**config.mk**
```make
export PLATFORM = ihp-sg13g2
export DESIGN_NAME = pipeline_ctrl_flat
export DESIGN_NICKNAME = d
export VERILOG_FILES = /design/src/rtl/cpu_types_pkg.sv /design/src/rtl/data_path_muxs_pkg.sv /design/src/rtl/pipeline_ctrl_if.sv /design/src/rtl/pipeline_ctrl_hazard_detect.sv /design/src/rtl/pipeline_ctrl.sv /design/src/flat_wrapper.sv
export SDC_FILE = /design/constraint.sdc
export NUM_CORES = 1
export LEC_CHECK = 0
export BUFFER_PORTS_ARGS = -buffer_cell sg13g2_buf_2
export CAP_MARGIN = 40
export CORE_AREA = 17 17 103 106
export DETAILED_ROUTE_END_ITERATION = 10
export DIE_AREA = 0 0 120 123
export GPL_ROUTABILITY_DRIVEN = 0
export PLACE_DENSITY = 0.91
export SYNTH_ARGS = -nofsm -noshare
export SYNTH_HDL_FRONTEND = slang
export SYNTH_SLANG_ARGS = --single-unit
```
**constraint.sdc**
```tcl
create_clock -name CLK -period 1.8 [get_ports CLK]
set_clock_uncertainty 0.1 [all_clocks]
set_input_delay 0.27 -clock CLK [delete_from_list [all_inputs] [get_ports CLK]]
set_output_delay 0.27 -clock CLK [all_outputs]
set_load 0.02 [all_outputs]
```
**src/rtl/cpu_types_pkg.sv**
```systemverilog
// Shared CPU scalar types: register index and machine word.
package cpu_types_pkg;

  localparam int unsigned REG_W  = 5;
  localparam int unsigned WORD_W = 32;

  typedef logic [REG_W-1:0]  regbits_t;
  typedef logic [WORD_W-1:0] word_t;

endpackage

```
**src/rtl/data_path_muxs_pkg.sv**
```systemverilog
// Pipeline control state encoding and the per-stage enable/flush control word.
package data_path_muxs_pkg;

  typedef enum logic [1:0] {
    RUN    = 2'd0,
    DRAIN  = 2'd1,
    HALTED = 2'd2
  } pipe_ctrl_state_t;

  typedef struct packed {
    logic pc_en;
    logic en_if_id;
    logic en_id_ex;
    logic en_ex_mem;
    logic en_mem_wb;
    logic fl_if_id;
    logic fl_id_ex;
    logic fl_ex_mem;
    logic fl_mem_wb;
  } ctrl_t;

  // en = {pc, IF/ID, ID/EX, EX/MEM, MEM/WB}, fl = {IF/ID, ID/EX, EX/MEM, MEM/WB}
  function automatic ctrl_t ctrl_word(input logic [4:0] en, input logic [3:0] fl);
    return ctrl_t'({en, fl});
  endfunction

  localparam ctrl_t CTRL_RUN   = ctrl_t'({5'b11111, 4'b0000});
  localparam ctrl_t CTRL_IDLE  = ctrl_t'({5'b00000, 4'b0000});
  localparam ctrl_t CTRL_DMEM  = ctrl_t'({5'b00001, 4'b0001});
  localparam ctrl_t CTRL_HALT  = ctrl_t'({5'b01111, 4'b1110});
  localparam ctrl_t CTRL_LU    = ctrl_t'({5'b00111, 4'b0100});
  localparam ctrl_t CTRL_BR    = ctrl_t'({5'b11111, 4'b1110});
  localparam ctrl_t CTRL_IMISS = ctrl_t'({5'b01111, 4'b1000});

endpackage

```
**src/rtl/pipeline_ctrl_if.sv**
```systemverilog
// Hazard/status inputs and stage-control outputs between datapath and pipeline controller.
interface pipeline_ctrl_if;
  import cpu_types_pkg::*;

  logic     ihit;
  logic     dhit;
  logic     dmemREN_EX_MEM;
  logic     dmemWEN_EX_MEM;
  logic     halt_EX_MEM;
  logic     branch_taken_EX_MEM;
  logic     memread_ID_EX;
  regbits_t Rt_ID_EX;
  regbits_t Rs_IF_ID;
  regbits_t Rt_IF_ID;

  logic     pc_enable;
  logic     enable_IF_ID;
  logic     enable_ID_EX;
  logic     enable_EX_MEM;
  logic     enable_MEM_WB;
  logic     flush_IF_ID;
  logic     flush_ID_EX;
  logic     flush_EX_MEM;
  logic     flush_MEM_WB;
  logic     halt;
  word_t    stall_count;

  modport slave (
    input  ihit, dhit, dmemREN_EX_MEM, dmemWEN_EX_MEM, halt_EX_MEM,
           branch_taken_EX_MEM, memread_ID_EX, Rt_ID_EX, Rs_IF_ID, Rt_IF_ID,
    output pc_enable, enable_IF_ID, enable_ID_EX, enable_EX_MEM, enable_MEM_WB,
           flush_IF_ID, flush_ID_EX, flush_EX_MEM, flush_MEM_WB, halt, stall_count
  );

  modport master (
    output ihit, dhit, dmemREN_EX_MEM, dmemWEN_EX_MEM, halt_EX_MEM,
           branch_taken_EX_MEM, memread_ID_EX, Rt_ID_EX, Rs_IF_ID, Rt_IF_ID,
    input  pc_enable, enable_IF_ID, enable_ID_EX, enable_EX_MEM, enable_MEM_WB,
           flush_IF_ID, flush_ID_EX, flush_EX_MEM, flush_MEM_WB, halt, stall_count
  );

endinterface

```
**src/rtl/pipeline_ctrl_hazard_detect.sv**
```systemverilog
// Load-use hazard compare: a load in ID/EX whose destination feeds the instruction in IF/ID.
module hazard_detect
  import cpu_types_pkg::*;
(
  input  logic     memread_i,
  input  regbits_t rt_id_ex_i,
  input  regbits_t rs_if_id_i,
  input  regbits_t rt_if_id_i,
  output logic     load_use_o
);

  logic dest_nonzero;
  logic src_match;

  // Register 0 is hard-wired, so a load targeting it never creates a dependency.
  assign dest_nonzero = (rt_id_ex_i != 5'd0);
  assign src_match    = (rt_id_ex_i == rs_if_id_i) | (rt_id_ex_i == rt_if_id_i);
  assign load_use_o   = memread_i & dest_nonzero & src_match;

endmodule

```
**src/rtl/pipeline_ctrl.sv**
```systemverilog
// Pipeline stall/flush controller: prioritised hazard resolution, halt drain sequence, stall counter.
module pipeline_ctrl
  import cpu_types_pkg::*;
  import data_path_muxs_pkg::*;
(
  input  logic           CLK,
  input  logic           nRST,
  pipeline_ctrl_if.slave pc_if
);

  pipe_ctrl_state_t state_q, state_d;
  word_t            stall_count_q, stall_count_d;
  ctrl_t            ctrl;
  logic             load_use;
  logic             dmem_wait;
  logic             stall_cycle;

  hazard_detect u_hazard_detect (
    .memread_i  (pc_if.memread_ID_EX),
    .rt_id_ex_i (pc_if.Rt_ID_EX),
    .rs_if_id_i (pc_if.Rs_IF_ID),
    .rt_if_id_i (pc_if.Rt_IF_ID),
    .load_use_o (load_use)
  );

  assign dmem_wait = (pc_if.dmemREN_EX_MEM | pc_if.dmemWEN_EX_MEM) & ~pc_if.dhit;

  // A pending halt outranks load-use and fetch stalls, and a taken branch hides a fetch miss.
  assign stall_cycle = dmem_wait |
                       (~pc_if.halt_EX_MEM & load_use) |
                       (~pc_if.halt_EX_MEM & ~pc_if.branch_taken_EX_MEM & ~pc_if.ihit);

  always_ff @(posedge CLK) begin
    if (!nRST) begin
      state_q       <= RUN;
      stall_count_q <= {WORD_W{1'b0}};
    end else begin
      state_q       <= state_d;
      stall_count_q <= stall_count_d;
    end
  end

  always_comb begin
    state_d       = state_q;
    stall_count_d = stall_count_q;
    case (state_q)
      RUN: begin
        if (stall_cycle) begin
          stall_count_d = stall_count_q + 32'd1;
        end else begin
          stall_count_d = stall_count_q;
        end
        if (!dmem_wait && pc_if.halt_EX_MEM) begin
          state_d = DRAIN;
        end else begin
          state_d = RUN;
        end
      end
      DRAIN:   state_d = HALTED;
      HALTED:  state_d = HALTED;
      default: state_d = RUN;
    endcase
  end

  always_comb begin
    ctrl = CTRL_RUN;
    case (state_q)
      RUN: begin
        if (dmem_wait) begin
          ctrl = CTRL_DMEM;
        end else if (pc_if.halt_EX_MEM) begin
          ctrl = CTRL_HALT;
        end else if (load_use) begin
          ctrl = CTRL_LU;
        end else if (pc_if.branch_taken_EX_MEM) begin
          ctrl = CTRL_BR;
        end else if (!pc_if.ihit) begin
          ctrl = CTRL_IMISS;
        end else begin
          ctrl = CTRL_RUN;
        end
      end
      DRAIN:   ctrl = CTRL_IDLE;
      HALTED:  ctrl = CTRL_IDLE;
      default: ctrl = CTRL_RUN;
    endcase
  end

  assign pc_if.pc_enable     = ctrl.pc_en;
  assign pc_if.enable_IF_ID  = ctrl.en_if_id;
  assign pc_if.enable_ID_EX  = ctrl.en_id_ex;
  assign pc_if.enable_EX_MEM = ctrl.en_ex_mem;
  assign pc_if.enable_MEM_WB = ctrl.en_mem_wb;
  assign pc_if.flush_IF_ID   = ctrl.fl_if_id;
  assign pc_if.flush_ID_EX   = ctrl.fl_id_ex;
  assign pc_if.flush_EX_MEM  = ctrl.fl_ex_mem;
  assign pc_if.flush_MEM_WB  = ctrl.fl_mem_wb;
  assign pc_if.halt          = (state_q == HALTED);
  assign pc_if.stall_count   = stall_count_q;

endmodule

```
**src/flat_wrapper.sv**
```systemverilog
// flat-port wrapper written by rule: the top's interface ports become plain ports
module pipeline_ctrl_flat import cpu_types_pkg::*; import data_path_muxs_pkg::*;
  (CLK, nRST, pc_if_ihit, pc_if_dhit, pc_if_dmemREN_EX_MEM, pc_if_dmemWEN_EX_MEM, pc_if_halt_EX_MEM, pc_if_branch_taken_EX_MEM, pc_if_memread_ID_EX, pc_if_Rt_ID_EX, pc_if_Rs_IF_ID, pc_if_Rt_IF_ID, pc_if_pc_enable, pc_if_enable_IF_ID, pc_if_enable_ID_EX, pc_if_enable_EX_MEM, pc_if_enable_MEM_WB, pc_if_flush_IF_ID, pc_if_flush_ID_EX, pc_if_flush_EX_MEM, pc_if_flush_MEM_WB, pc_if_halt, pc_if_stall_count);
  pipeline_ctrl_if pc_if_i ();
  input  logic CLK;
  input  logic nRST;
  input wire logic [$bits(pc_if_i.ihit)-1:0] pc_if_ihit;
  input wire logic [$bits(pc_if_i.dhit)-1:0] pc_if_dhit;
  input wire logic [$bits(pc_if_i.dmemREN_EX_MEM)-1:0] pc_if_dmemREN_EX_MEM;
  input wire logic [$bits(pc_if_i.dmemWEN_EX_MEM)-1:0] pc_if_dmemWEN_EX_MEM;
  input wire logic [$bits(pc_if_i.halt_EX_MEM)-1:0] pc_if_halt_EX_MEM;
  input wire logic [$bits(pc_if_i.branch_taken_EX_MEM)-1:0] pc_if_branch_taken_EX_MEM;
  input wire logic [$bits(pc_if_i.memread_ID_EX)-1:0] pc_if_memread_ID_EX;
  input wire logic [$bits(pc_if_i.Rt_ID_EX)-1:0] pc_if_Rt_ID_EX;
  input wire logic [$bits(pc_if_i.Rs_IF_ID)-1:0] pc_if_Rs_IF_ID;
  input wire logic [$bits(pc_if_i.Rt_IF_ID)-1:0] pc_if_Rt_IF_ID;
  output wire logic [$bits(pc_if_i.pc_enable)-1:0] pc_if_pc_enable;
  output wire logic [$bits(pc_if_i.enable_IF_ID)-1:0] pc_if_enable_IF_ID;
  output wire logic [$bits(pc_if_i.enable_ID_EX)-1:0] pc_if_enable_ID_EX;
  output wire logic [$bits(pc_if_i.enable_EX_MEM)-1:0] pc_if_enable_EX_MEM;
  output wire logic [$bits(pc_if_i.enable_MEM_WB)-1:0] pc_if_enable_MEM_WB;
  output wire logic [$bits(pc_if_i.flush_IF_ID)-1:0] pc_if_flush_IF_ID;
  output wire logic [$bits(pc_if_i.flush_ID_EX)-1:0] pc_if_flush_ID_EX;
  output wire logic [$bits(pc_if_i.flush_EX_MEM)-1:0] pc_if_flush_EX_MEM;
  output wire logic [$bits(pc_if_i.flush_MEM_WB)-1:0] pc_if_flush_MEM_WB;
  output wire logic [$bits(pc_if_i.halt)-1:0] pc_if_halt;
  output wire logic [$bits(pc_if_i.stall_count)-1:0] pc_if_stall_count;
  assign pc_if_i.ihit = pc_if_ihit;
  assign pc_if_i.dhit = pc_if_dhit;
  assign pc_if_i.dmemREN_EX_MEM = pc_if_dmemREN_EX_MEM;
  assign pc_if_i.dmemWEN_EX_MEM = pc_if_dmemWEN_EX_MEM;
  assign pc_if_i.halt_EX_MEM = pc_if_halt_EX_MEM;
  assign pc_if_i.branch_taken_EX_MEM = pc_if_branch_taken_EX_MEM;
  assign pc_if_i.memread_ID_EX = pc_if_memread_ID_EX;
  assign pc_if_i.Rt_ID_EX = pc_if_Rt_ID_EX;
  assign pc_if_i.Rs_IF_ID = pc_if_Rs_IF_ID;
  assign pc_if_i.Rt_IF_ID = pc_if_Rt_IF_ID;
  assign pc_if_pc_enable = pc_if_i.pc_enable;
  assign pc_if_enable_IF_ID = pc_if_i.enable_IF_ID;
  assign pc_if_enable_ID_EX = pc_if_i.enable_ID_EX;
  assign pc_if_enable_EX_MEM = pc_if_i.enable_EX_MEM;
  assign pc_if_enable_MEM_WB = pc_if_i.enable_MEM_WB;
  assign pc_if_flush_IF_ID = pc_if_i.flush_IF_ID;
  assign pc_if_flush_ID_EX = pc_if_i.flush_ID_EX;
  assign pc_if_flush_EX_MEM = pc_if_i.flush_EX_MEM;
  assign pc_if_flush_MEM_WB = pc_if_i.flush_MEM_WB;
  assign pc_if_halt = pc_if_i.halt;
  assign pc_if_stall_count = pc_if_i.stall_count;
  pipeline_ctrl u_core (.CLK(CLK), .nRST(nRST), .pc_if(pc_if_i));
endmodule
```
Word level (Yosys, flattened, before mapping) --
Cells that the tools add are included.
Word-level totals: bits in registers 34, output and inout bits 42
Operators by class: $add $sub $neg 1, eq/ne operators 4, multiplexer cells 8, bitwise gates (word level) 14, reductions and logical operators 6
Operators by type and width (number):
- 9-bit 2-to-1 mux | 5
- 32-bit by 1-bit adder with 32-bit output (second input constant) | 1
- 9-bit one-hot mux with 2 select lines | 1
- 5-bit equality test | 2
- 1-bit bitwise AND | 6
- 5-bit nonzero test | 1
- 1-bit inverter | 4
- 1-bit bitwise OR | 4
- 2-bit one-hot mux with 2 select lines | 1
- 2-bit by 1-bit equality test with 1-bit output (second input constant) | 1
- 2-bit equality test (second input constant) | 1
- 2-bit zero test | 1
- 2-bit AND reduction | 1
- 2-bit OR reduction | 1
- 1-bit logical AND | 1
- 1-bit zero test | 1
- 1-bit 2-to-1 mux | 1

Depth between registers and ports, before layout --
Gate-level depths: netlist of the first run.
depth after elaboration 7, mapped depth 8, depth with buffers taken out 6

Modules after synthesis --
A second synthesis of the first run with hierarchy kept.
Unflattened totals: cell total of the unflattened synthesis 250, area, all modules 3986.2 sq um
By module, submodules not included:
- pipeline_ctrl | times used 1, cells an instance 233, area an instance 3757.6 sq um
- hazard_detect | times used 1, cells an instance 17, area an instance 228.6 sq um

Worst setup path before layout of the first run --
OpenSTA, ideal clock, no wires.
path type flip-flop to flip-flop, start reg u_core.stall_count_q[1], in the netlist u_core.pc_if.stall_count[1], end reg u_core.stall_count_q[24], in the netlist u_core.pc_if.stall_count[24], setup time 0.118 ns, arrival 1.379 ns, path slack 0.203 ns, stages on the path, launching flop included 7, path through dfrbpq_1 nand3_1 nor4_2 nand4_1 o21ai_1 nand3_1 mux2_1
On the way: word-level cells in the longest chain between the ends 1
Ends and longest elaborated chain:
- from (decl) | RTL line pipeline_ctrl.sv:12 | word_t stall_count_q, stall_count_d;
- from (signal assigned) | RTL line pipeline_ctrl.sv:36 | stall_count_q <= {WORD_W{1'b0}};
- from (signal assigned) | RTL line pipeline_ctrl.sv:39 | stall_count_q <= stall_count_d;
- 32-bit by 1-bit adder with 32-bit output | RTL line pipeline_ctrl.sv:49 | stall_count_d = stall_count_q + 32'd1;
No other way between the ends. A chain may end at the register's enable or synchronous reset.

Final worst setup path of the first run --
start reg u_core.stall_count_q[1], in the netlist u_core.pc_if.stall_count[1], end reg u_core.stall_count_q[21], in the netlist u_core.pc_if.stall_count[21]
Same word-level chain as after synthesis.

==> out/results.env, run 1 <==
OUTCOME='completed'
ARRIVAL_TIME_WORST_ENDPOINT_NS=1.65
START_KIND='register'
POST_SYNTH_NUM_CELL_TYPES=26
WORST_SETUP_PATH_STARTPOINT='u_core.pc_if.stall_count[1]'
DPL_CELL_AREA_MM2=0.004723
INSTANCES_NO_FILL=380
LAYOUT-DRIVE-GT1-SHARE_PCT=20.26
CLOCK_TREE.HTREE_LEVEL_COUNT=3
TIMING.CRITICAL_PATH.REQUIRED_NS=1.81
VIASPERCELL=5.355
POWER_DENSITY_NORMALIZED_TO_CELL_AREA_mW_PER_MM2=319.8
GRT_OVERFLOW=0
CORE.ROWCOUNT=23
WORST_PATH_MAXIMUM_FANOUT=6
DIE_HEIGHT_UM=123
CTS_TREE='built'
LAYOUT.AREA.SEQ_MM2=0.001666
POST-ROUTE-CELL-AREA_MM2=0.004903
FLOORPLAN.DIE_AREA_MM2=0.01476
LAYOUT_COMMONEST_CELL='sg13g2_buf_2'
CP-END-KIND='register'
DETAILED_ROUTER_ITERATION_COUNT_BEFORE_ANTENNA_REPAIR=4
CP.BUFFERS_INVERTERS=1
FINALCRITPERIODSHARE_PCT=90.99
CTS.CLK_SLEW.WORST_PATHS_NS=0.04
SYNTH_SEQUENTIAL_AREA_RATIO_PCT=43.26
FINAL_HOLD_VIOL_COUNT=0
NUM_VIAS=2035
LATER_PIN_CLOCK_LATENCY_IN_THE_SKEW_REPORT_NS=0.23
MULTI_INPUT_AREA_MM2=0.001998
FINAL.FILL_COUNT=391
SLEW-LIMIT-HEADROOM_PCT=86.86
PORT_BUFFERS=65
INITIAL_CORE_UTIL_PCT=51.83
VIOLATION_COUNT_AFTER_THE_FIRST_DETAILED_ROUTING_ITERATION=113
CPMAXSTAGEDELAYCELL='sg13g2_o21ai_1'
WORST_HOLD_PATH_TYPE='primary input to register'
PATH_CLASS='register to register'
GRT_ANTENNA_BEFORE_REPAIR=0
WIRE_LENGTH_OF_THE_FIRST_GLOBAL_ROUTING_PASS_UM=12800
NUM_TAP_CELLS=0
NUM_IO_PINS=66
DETAIL-ROUTE-ANTENNA-NETS=0
VDD_DROP_MAX_mV=4.459
FANOUT_VIOLATIONS=0
CAP_VIOLATIONS=0
CTS-BUFFERS-INSERTED=9
MIN-DELAY-START='nRST'
TRITONCTS_NUM_SINKS=34
NUMPLACEDINSTANCES=363
SYNTHESIS.AREA_MM2=0.003850
FIRST_GLOBAL_VIAS=2087
YOSYSWARNINGCOUNT=1
SETUP_VIOL=0
POSTSYNTHREGISTERBITS=34
WORSTPATHCELLLIST='nand3_1 > nor4_2 > buf_2 > nand4_1 > o21ai_1 > nand3_1 > mux2_1'
GRTUSAGETOTAL_PCT=7.694
ROUTE.DETAILED.DRC=0
FMAXACHIEVABLE_MHz=610.6
LEAKAGEPOWER_nW=180.4
CP_TOP_DELAY_FAMILY='simple AND/OR/NAND/NOR gates'
MOSTFREQUENTLAYOUTCELLS='sg13g2_buf_2 (66), sg13g2_dfrbpq_1 (34), sg13g2_tiehi (34), sg13g2_inv_1 (27), sg13g2_nor2_1 (26)'
GRT_MAX_DEGREE=9
DIE_W_UM=120
GATE_COUNT_OF_THE_MAPPED_NETLIST=260
MAX_SLEW.WORST_PIN.SLEW_NS=0.3294
LAYOUT.NETS=400
POST-DP-HPWL_UM=6576
CLOCKROOTBUFFER='sg13g2_buf_4'
DESIGN.CORE.AREA_MM2=0.007428
CRITICAL_PATH.REG2REG.STARTPOINT='u_core.pc_if.stall_count[1]'
WL_PER_CELL_UM=20.96
CTS_BUFFER_DEPTH=2
FIN_CRIT_NS=1.638
DRV_SLEW=0
MEAN_AREA_PER_SYNTHESIZED_CELL_UM2=14.81
POSTROUTEWIRELENGTH_UM=7963
INSERTEDDIODECOUNT=0
SYN2LAYOUT_AREA_GROWTH_PCT=27.33
CRITPATHMAXSTAGEDELAY_NS=0.28
POSTCTSRESIZEDCELLS=0
WORST_PATH_MOST_REPEATED_CELL='sg13g2_nand3_1'
final timing paths:
path | slack, ns | depth (start not counted) | to
max reg2reg | 0.16 | 7 | u_core.pc_if.stall_count[21]
min | 0.18 | 3 | u_core.pc_if.stall_count[2]
max | 0.16 | 7 | u_core.pc_if.stall_count[21]
min reg2reg | 0.24 | 2 | u_core.pc_if.stall_count[2]
layout make-up:
class	instances	share of cell area [%]
Multi-Input combinational cell	195	40.75
Sequential cell	34	33.97
Timing Repair Buffer	81	14.58
Tie cell	34	5.033
Clock buffer	9	2.665
Inverter	21	2.332
Clock inverter	6	0.6662
registers in the layout, summed over array words and instances, names as in the netlist:
signal	count
u_core.state_q	2
u_core.pc_if.stall_count	32
report_power, final:
| part | internal (mW) | switching (mW) | total, mW |
|---|---|---|---|
| clock network | 0.193 | 0.191 | 0.384 |
| logic | 0.0568 | 0.0930 | 0.150 |
| registers | 1.03 | 0.00542 | 1.03 |
| total | 1.28 | 0.289 | 1.57 |
cells by family (layout without fill, tap and decap cells):
kind of cell / count (synthesis) / after routing / synth area share (%)
AOI/OAI and AO/OA: 46 / 46 / 12.53
xor gates and xnor gates: 15 / 15 / 5.655
buffers and inverters: 30 / 117 / 4.665
DFF: 34 / 34 / 43.26
muxes: 11 / 11 / 5.184
other: 1 / 34 / 0.1885
and+or+nand+nor: 123 / 123 / 28.51
worst register-to-register path, stage delays in order (launching register included):
cell,delay [ns]
sg13g2_dfrbpq_1,0.23
sg13g2_nand3_1,0.14
sg13g2_nor4_2,0.21
sg13g2_buf_2,0.14
sg13g2_nand4_1,0.11
sg13g2_o21ai_1,0.28
sg13g2_nand3_1,0.15
sg13g2_mux2_1,0.15
synthesized netlist by cell type:
cell | number | share of area, %
sg13g2_buf_1 | 9 | 1.7
sg13g2_o21ai_1 | 11 | 2.6
sg13g2_or2_1 | 2 | 0.47
sg13g2_nor4_1 | 4 | 1.1
sg13g2_nor4_2 | 1 | 0.57
sg13g2_a22oi_1 | 1 | 0.28
sg13g2_mux2_1 | 11 | 5.2
sg13g2_nand3_1 | 25 | 5.9
sg13g2_nor3_1 | 11 | 2.6
sg13g2_or3_1 | 1 | 0.33
sg13g2_and2_1 | 18 | 4.2
sg13g2_nand2_1 | 17 | 3.2
sg13g2_xor2_1 | 10 | 3.8
sg13g2_nand4_1 | 8 | 2.3
sg13g2_and4_1 | 2 | 0.75
sg13g2_nor2b_1 | 4 | 0.94
sg13g2_dfrbpq_1 | 34 | 43
sg13g2_and3_1 | 3 | 0.99
sg13g2_a21oi_1 | 17 | 4.0
sg13g2_a221oi_1 | 1 | 0.38
sg13g2_nand2b_1 | 1 | 0.24
sg13g2_inv_1 | 21 | 3.0
sg13g2_a21o_1 | 16 | 5.3
sg13g2_nor2_1 | 26 | 4.9
sg13g2_tiehi | 1 | 0.19
sg13g2_xnor2_1 | 5 | 1.9
routing by layer:
layer / global-route usage, % / up-vias / wire length, um
Metal5: 0 / - / 0
Metal4: 0.4022 / 0 / 166
Metal3: 11.96 / 30 / 3483
Metal2: 19.15 / 886 / 4313
Metal1: - / 1119 / -
metrics by stage:
stage / total power [mW] / TNS (ns) / setup WS, ns / hold WS [ns] / utilization [%]
6_report: 1.568 / 0 / 0.1621 / 0.1824 / 66.00
5_1_grt: 1.630 / -0.005111 / -0.005111 / 0.1766 / 66.00
4_1_cts: 1.580 / 0 / 0.08339 / 0.1689 / 65.78
3_5_place_dp: 1.193 / 0 / 0.08570 / 0.2399 / 63.58
3_3_place_gp: 1.188 / 0 / 0.1498 / 0.2235 / 63.58
2_1_floorplan: 1.131 / 0 / 0.2033 / 0.2590 / -
repair_timing:
item	in CTS	in global routing
endpoints found under the setup margin	0	7
hold buffers	0	0
setup buffers	0	2
No activity file was read; power rests on OpenSTA's default activity.
==> inputs of run 2 (changes only) <==
--- a/config.mk
+++ b/config.mk
@@ -7,11 +7,11 @@
 export LEC_CHECK = 0
 export BUFFER_PORTS_ARGS = -buffer_cell sg13g2_buf_2
 export CAP_MARGIN = 40
-export CORE_AREA = 17 17 103 106
+export CORE_AREA = 17 17 115 118
 export DETAILED_ROUTE_END_ITERATION = 10
-export DIE_AREA = 0 0 120 123
+export DIE_AREA = 0 0 132 135
 export GPL_ROUTABILITY_DRIVEN = 0
-export PLACE_DENSITY = 0.91
+export PLACE_DENSITY = 0.63
 export SYNTH_ARGS = -nofsm -noshare
 export SYNTH_HDL_FRONTEND = slang
 export SYNTH_SLANG_ARGS = --single-unit
==> out/results.env, run 2 (same netlist as run 1, synthesis figures left out) <==
DRV_SLEW=0  # unchanged
NUM_IO_PINS=66  # unchanged
LEAKAGEPOWER_nW=303.8  # +68%
WORST_PATH_MAXIMUM_FANOUT=6  # unchanged
SETUP_VIOL=0  # unchanged
CAP_VIOLATIONS=0  # unchanged
LARGEST_REGISTER_FF_COUNT=32  # unchanged
GRT_MAX_DEGREE=9  # unchanged
GRT_SETUP_UNREPAIRED='no'
CTS_BUFFER_DEPTH=2  # unchanged
DETAIL-ROUTE-ANTENNA-NETS=0  # unchanged
FLOORPLAN.DIE_AREA_MM2=0.01782  # +21%
VDD_DROP_MAX_mV=2.825  # -37%
GRT_OVERFLOW=0  # unchanged
FINAL_POWER_mW=1.569  # about the same
PATH_CLASS='register to register'
GRT_ANTENNA_BEFORE_REPAIR=0  # unchanged
POST-DP-HPWL_UM=6413  # -2.5%
POWER_DENSITY_NORMALIZED_TO_CELL_AREA_mW_PER_MM2=315.7  # -1.3%
CPMAXSTAGEDELAYCELL='sg13g2_nor4_2'
INITIAL_CORE_UTIL_PCT=40.20  # -12 points
FIN_SETUP_TNS_NS=0  # unchanged
CLOCKROOTBUFFER='sg13g2_buf_4'
ARRIVAL_TIME_WORST_ENDPOINT_NS=1.65  # about the same
WORSTPATHCELLLIST='nand3_1 > nor4_2 > buf_1 > nand4_1 > o21ai_1 > nand3_1 > mux2_1'
OUTCOME='completed'
MOSTFREQUENTLAYOUTCELLS='sg13g2_buf_2 (66), sg13g2_dfrbpq_1 (34), sg13g2_tiehi (34), sg13g2_inv_1 (27), sg13g2_nor2_1 (26)'
FINALCRITPERIODSHARE_PCT=91.38  # +0.38 points
VIASPERCELL=5.285  # -1.3%
GRTUSAGETOTAL_PCT=6.439  # -1.3 points
TIMING.CRITICAL_PATH.REQUIRED_NS=1.81  # about the same
WIRE_LENGTH_OF_THE_FIRST_GLOBAL_ROUTING_PASS_UM=12730  # -0.56%
NUM_TAP_CELLS=0  # unchanged
CTS-BUFFERS-INSERTED=9  # unchanged
MAX_SLEW.WORST_PIN.SLEW_NS=0.3246  # -0.004728 ns
START_KIND='register'
CP.BUFFERS_INVERTERS=1  # unchanged
CP_TOP_DELAY_FAMILY='simple AND/OR/NAND/NOR gates'
LATER_PIN_CLOCK_LATENCY_IN_THE_SKEW_REPORT_NS=0.22  # about the same
CLOCK_TREE.HTREE_LEVEL_COUNT=3  # unchanged
CTS.CLK_SLEW.WORST_PATHS_NS=0.04  # about the same
POSTROUTEWIRELENGTH_UM=7894  # -0.87%
CORE.ROWCOUNT=26  # +13%
LAYOUT-DRIVE-GT1-SHARE_PCT=20.89  # +0.62 points
FIRST_GLOBAL_VIAS=2087  # unchanged
WL_PER_CELL_UM=20.61  # -1.6%
DETAILED_ROUTER_ITERATION_COUNT_BEFORE_ANTENNA_REPAIR=4  # unchanged
FINAL.FILL_COUNT=586  # +50%
VIOLATION_COUNT_AFTER_THE_FIRST_DETAILED_ROUTING_ITERATION=103  # -8.8%
CTS_TREE='built'
DESIGN.CORE.AREA_MM2=0.009576  # +29%
INSERTEDDIODECOUNT=0  # unchanged
CRITPATHMAXSTAGEDELAY_NS=0.25  # -0.03 ns
ROUTE.DETAILED.DRC=0  # unchanged
CTS-HOLD-FIX-BUFFERS=0  # unchanged
FANOUT_VIOLATIONS=0  # unchanged
TRITONCTS_NUM_SINKS=34  # unchanged
FINAL_HOLD_VIOL_COUNT=0  # unchanged
DIE_W_UM=132  # +10%
LAYOUT.NETS=403  # +0.75%
CP-END-KIND='register'
NUM_VIAS=2024  # -0.54%
SLEW-LIMIT-HEADROOM_PCT=87.05  # +0.19 points
FMAXACHIEVABLE_MHz=608.0  # -0.42%
PORT_BUFFERS=65  # unchanged
WORST_PATH_MOST_REPEATED_CELL='sg13g2_nand3_1'
SYN2LAYOUT_AREA_GROWTH_PCT=29.12
LAYOUT_COMMONEST_CELL='sg13g2_buf_2'
DIE_HEIGHT_UM=135  # +9.8%
FIN_CRIT_NS=1.645  # +0.006923 ns
WORST_HOLD_PATH_TYPE='primary input to register'
-- run 2: metal layers --
metal / wire length [um] / global-route usage, %
Metal2: 4052 / 16.85
Metal3: 3630 / 9.877
Metal4: 212 / 0
Metal5: 0 / 0
-- run 2: worst reg2reg max path, stage by stage, from the launching register on --
cell,delay (ns)
sg13g2_dfrbpq_1,0.22
sg13g2_nand3_1,0.15
sg13g2_nor4_2,0.25
sg13g2_buf_1,0.18
sg13g2_nand4_1,0.12
sg13g2_o21ai_1,0.18
sg13g2_nand3_1,0.16
sg13g2_mux2_1,0.15
-- run 2: what timing repair did --
| action | CTS | global route |
|---|---|---|
| gates resized for setup | 0 | 2 |
| setup buffers | 0 | 3 |
| setup endpoints to repair | 0 | 7 |
-- run 2: worst paths after layout --
path	endpoint	startpoint	slack (ns)	cells past startpoint
max	u_core.pc_if.stall_count[24]	u_core.pc_if.stall_count[2]	0.16	7
min	u_core.pc_if.stall_count[17]	nRST	0.22	3
min reg2reg	u_core.pc_if.stall_count[2]	u_core.pc_if.stall_count[2]	0.24	2
max reg2reg	u_core.pc_if.stall_count[24]	u_core.pc_if.stall_count[2]	0.16	7
-- run 2: report_power, final --
part | total [mW] | internal (mW) | switching [mW]
clock network | 0.381 | 0.193 | 0.188
registers | 1.03 | 1.03 | 0.00419
logic | 0.155 | 0.0627 | 0.0922
-- run 2: area by class of cell --
type / count / area (um2) / share of cell area, %
clock buffer: 9 / 130.6 / 2.628
clock inverter: 6 / 32.66 / 0.6569
inverter: 21 / 114.3 / 2.299
multi-input combinational: 195 / 2019 / 40.62
sequential: 34 / 1666 / 33.50
tie: 34 / 246.8 / 4.963
timing repair buffer: 84 / 762.0 / 15.33
-- run 2: metrics by stage --
step / hold slack, ns / instance area, um2 / setup slack (ns) / util, % / std cells
final: 0.2195 / 4971 / 0.1552 / 51.91 / 383
after global routing: 0.2143 / 4971 / 0.002659 / 51.91 / 383
after CTS: 0.2049 / 4928 / 0.1221 / 51.46 / 380
after detailed placement: 0.2276 / 4765 / 0.05890 / 49.75 / 365
after global placement: 0.2253 / 4765 / 0.1038 / 49.75 / 365
after floorplan: 0.2590 / 4090 / 0.2033 / - / 293
==> inputs of run 3 (changes only) <==
--- a/config.mk
+++ b/config.mk
@@ -7,9 +7,9 @@
 export LEC_CHECK = 0
 export BUFFER_PORTS_ARGS = -buffer_cell sg13g2_buf_2
 export CAP_MARGIN = 40
-export CORE_AREA = 17 17 115 118
+export CORE_AREA = 30 30 128 131
 export DETAILED_ROUTE_END_ITERATION = 10
-export DIE_AREA = 0 0 132 135
+export DIE_AREA = 0 0 158 161
 export GPL_ROUTABILITY_DRIVEN = 0
 export PLACE_DENSITY = 0.63
 export SYNTH_ARGS = -nofsm -noshare
==> out/results.env, run 3 (same netlist as run 1, synthesis figures left out) <==
OUTCOME='completed'
POSTCTSRESIZEDCELLS=0  # unchanged
ARRIVAL_TIME_WORST_ENDPOINT_NS=1.31  # -0.34 ns
WL_PER_CELL_UM=22.15  # +7.5%
INSERTEDDIODECOUNT=0  # unchanged
WIRE_LENGTH_OF_THE_FIRST_GLOBAL_ROUTING_PASS_UM=13010  # +2.2%
POWER_DENSITY_NORMALIZED_TO_CELL_AREA_mW_PER_MM2=317.8  # +0.67%
VDD_DROP_MAX_mV=4.530  # +60%
FINALCRITPERIODSHARE_PCT=93.55  # +2.2 points
PATH_CLASS='primary input to primary output'
FINAL_HOLD_VIOL_COUNT=0  # unchanged
MOSTFREQUENTLAYOUTCELLS='sg13g2_buf_2 (68), sg13g2_dfrbpq_1 (34), sg13g2_tiehi (34), sg13g2_inv_1 (27), sg13g2_nor2_1 (26)'
GRT_ANTENNA_BEFORE_REPAIR=0  # unchanged
CLOCK_TREE.HTREE_LEVEL_COUNT=3  # unchanged
LATER_PIN_CLOCK_LATENCY_IN_THE_SKEW_REPORT_NS=0.23  # about the same
SETUP_VIOL=0  # unchanged
CLOCKROOTBUFFER='sg13g2_buf_4'
LAYOUT.NETS=404  # +0.25%
CAP_VIOLATIONS=0  # unchanged
DETAILED_ROUTER_ITERATION_COUNT_BEFORE_ANTENNA_REPAIR=4  # unchanged
TRITONCTS_NUM_SINKS=34  # unchanged
REG2REG_SETUP_SLACK_NS=0.17  # about the same
INITIAL_CORE_UTIL_PCT=40.20  # unchanged
CTS.CLK_SLEW.WORST_PATHS_NS=0.04  # about the same
FINAL.FILL_COUNT=584  # -0.34%
GRT_MAX_DEGREE=9  # unchanged
LARGEST_REGISTER_FF_COUNT=32  # unchanged
VIOLATION_COUNT_AFTER_THE_FIRST_DETAILED_ROUTING_ITERATION=115  # +12%
NUM_TAP_CELLS=0  # unchanged
CTS_TREE='built'
LAYOUT-DRIVE-GT1-SHARE_PCT=20.31  # -0.58 points
GRT_OVERFLOW=0  # unchanged
DETAIL-ROUTE-ANTENNA-NETS=0  # unchanged
PORT_BUFFERS=65  # unchanged
FIN_SETUP_TNS_NS=0  # unchanged
FIN_CRIT_NS=1.684  # +0.03919 ns
POST_CTS.REPAIR.SETUP_BUFFERS=0  # unchanged
NUM_VIAS=2028  # +0.20%
NUM_IO_PINS=66  # unchanged
WORST_HOLD_PATH_TYPE='primary input to register'
WORST_PATH_MAXIMUM_FANOUT=7  # +1
DIE_W_UM=158  # +20%
LEAKAGEPOWER_nW=307.0  # +1.1%
LAYOUT_COMMONEST_CELL='sg13g2_buf_2'
CTS-BUFFERS-INSERTED=9  # unchanged
FMAXACHIEVABLE_MHz=593.8  # -2.3%
FANOUT_VIOLATIONS=0  # unchanged
CP-END-KIND='primary output'
DRV_SLEW=0  # unchanged
TIMING.CRITICAL_PATH.REQUIRED_NS=1.43  # -0.38 ns
FIRST_GLOBAL_VIAS=2054  # -1.6%
FLOORPLAN.DIE_AREA_MM2=0.02544  # +43%
DIE_HEIGHT_UM=161  # +19%
SLEW-LIMIT-HEADROOM_PCT=87.26  # +0.21 points
MULTI_INPUT_AREA_MM2=0.001998  # -1.1%
GRTUSAGETOTAL_PCT=4.705  # -1.7 points
POST-ROUTE-UTIL_PCT=51.46  # -0.45 points
MAX_SLEW.WORST_PIN.SLEW_NS=0.3194  # -0.005233 ns
LAYOUT.AREA.SEQ_MM2=0.001666  # unchanged
VIASPERCELL=5.281  # about the same
POST-DP-HPWL_UM=7072  # +10%
CTS_BUFFER_DEPTH=2  # unchanged
DESIGN.CORE.AREA_MM2=0.009576  # unchanged
SYN2LAYOUT_AREA_GROWTH_PCT=27.99
GRT_SETUP_UNREPAIRED='no'
POSTROUTEWIRELENGTH_UM=8507  # +7.8%
CORE.ROWCOUNT=26  # unchanged
START_KIND='primary input'
ROUTE.DETAILED.DRC=0  # unchanged
CTS-HOLD-FIX-BUFFERS=0  # unchanged
==> run 3: critical path, stage by stage <==
cell	delay, ns
sg13g2_buf_2	0.07
sg13g2_xor2_1	0.10
sg13g2_nor3_1	0.14
sg13g2_a22oi_1	0.22
sg13g2_nor2b_1	0.18
sg13g2_a21oi_1	0.12
sg13g2_a21o_1	0.12
sg13g2_buf_2	0.10
==> run 3: metal layers <==
layer | global-route usage [%] | wire length (um) | vias to the layer above | part of all wire, %
Metal1 | - | - | 1129 | -
Metal2 | 11.51 | 4342 | 871 | 51
Metal3 | 7.671 | 4037 | 28 | 47
Metal4 | 0 | 127 | 0 | 1.5
Metal5 | 0 | 0 | - | 0
==> run 3: final timing paths <==
check | endpoint | depth (start not counted) | from
max | pc_if_enable_IF_ID | 8 | pc_if_Rt_ID_EX[3]
max reg2reg | u_core.pc_if.stall_count[24] | 7 | u_core.pc_if.stall_count[8]
min reg2reg | u_core.pc_if.stall_count[31] | 3 | u_core.pc_if.stall_count[31]
min | u_core.pc_if.stall_count[17] | 3 | nRST
==> run 3: area by class of cell <==
cell class	instances	share of cell area (%)
Clock buffer	9	2.651
Multi-Input combinational cell	195	40.54
Inverter	21	2.320
Timing Repair Buffer	85	15.02
Clock inverter	6	0.6627
Tie cell	34	5.007
Sequential cell	34	33.80
==> run 3: report_power, final <==
| group | switching, mW | internal (mW) |
|---|---|---|
| Clock | 0.191 | 0.193 |
| Combinational | 0.0918 | 0.0574 |
| Sequential | 0.00377 | 1.03 |
| Total | 0.286 | 1.28 |
==> run 3: metrics by stage <==
step / instances / cell area (um2) / setup slack [ns] / power [mW] / hold WS [ns]
finish: 384 / 4928 / 0.1160 / 1.566 / 0.1408
floorplan: 293 / 4090 / 0.2033 / 1.131 / 0.2590
global route: 384 / 4928 / 0.01327 / 1.629 / 0.1361
global placement: 367 / 4748 / 0.1048 / 1.194 / 0.2360
CTS: 382 / 4912 / 0.05486 / 1.586 / 0.1393
detailed placement: 367 / 4748 / 0.06149 / 1.196 / 0.2448
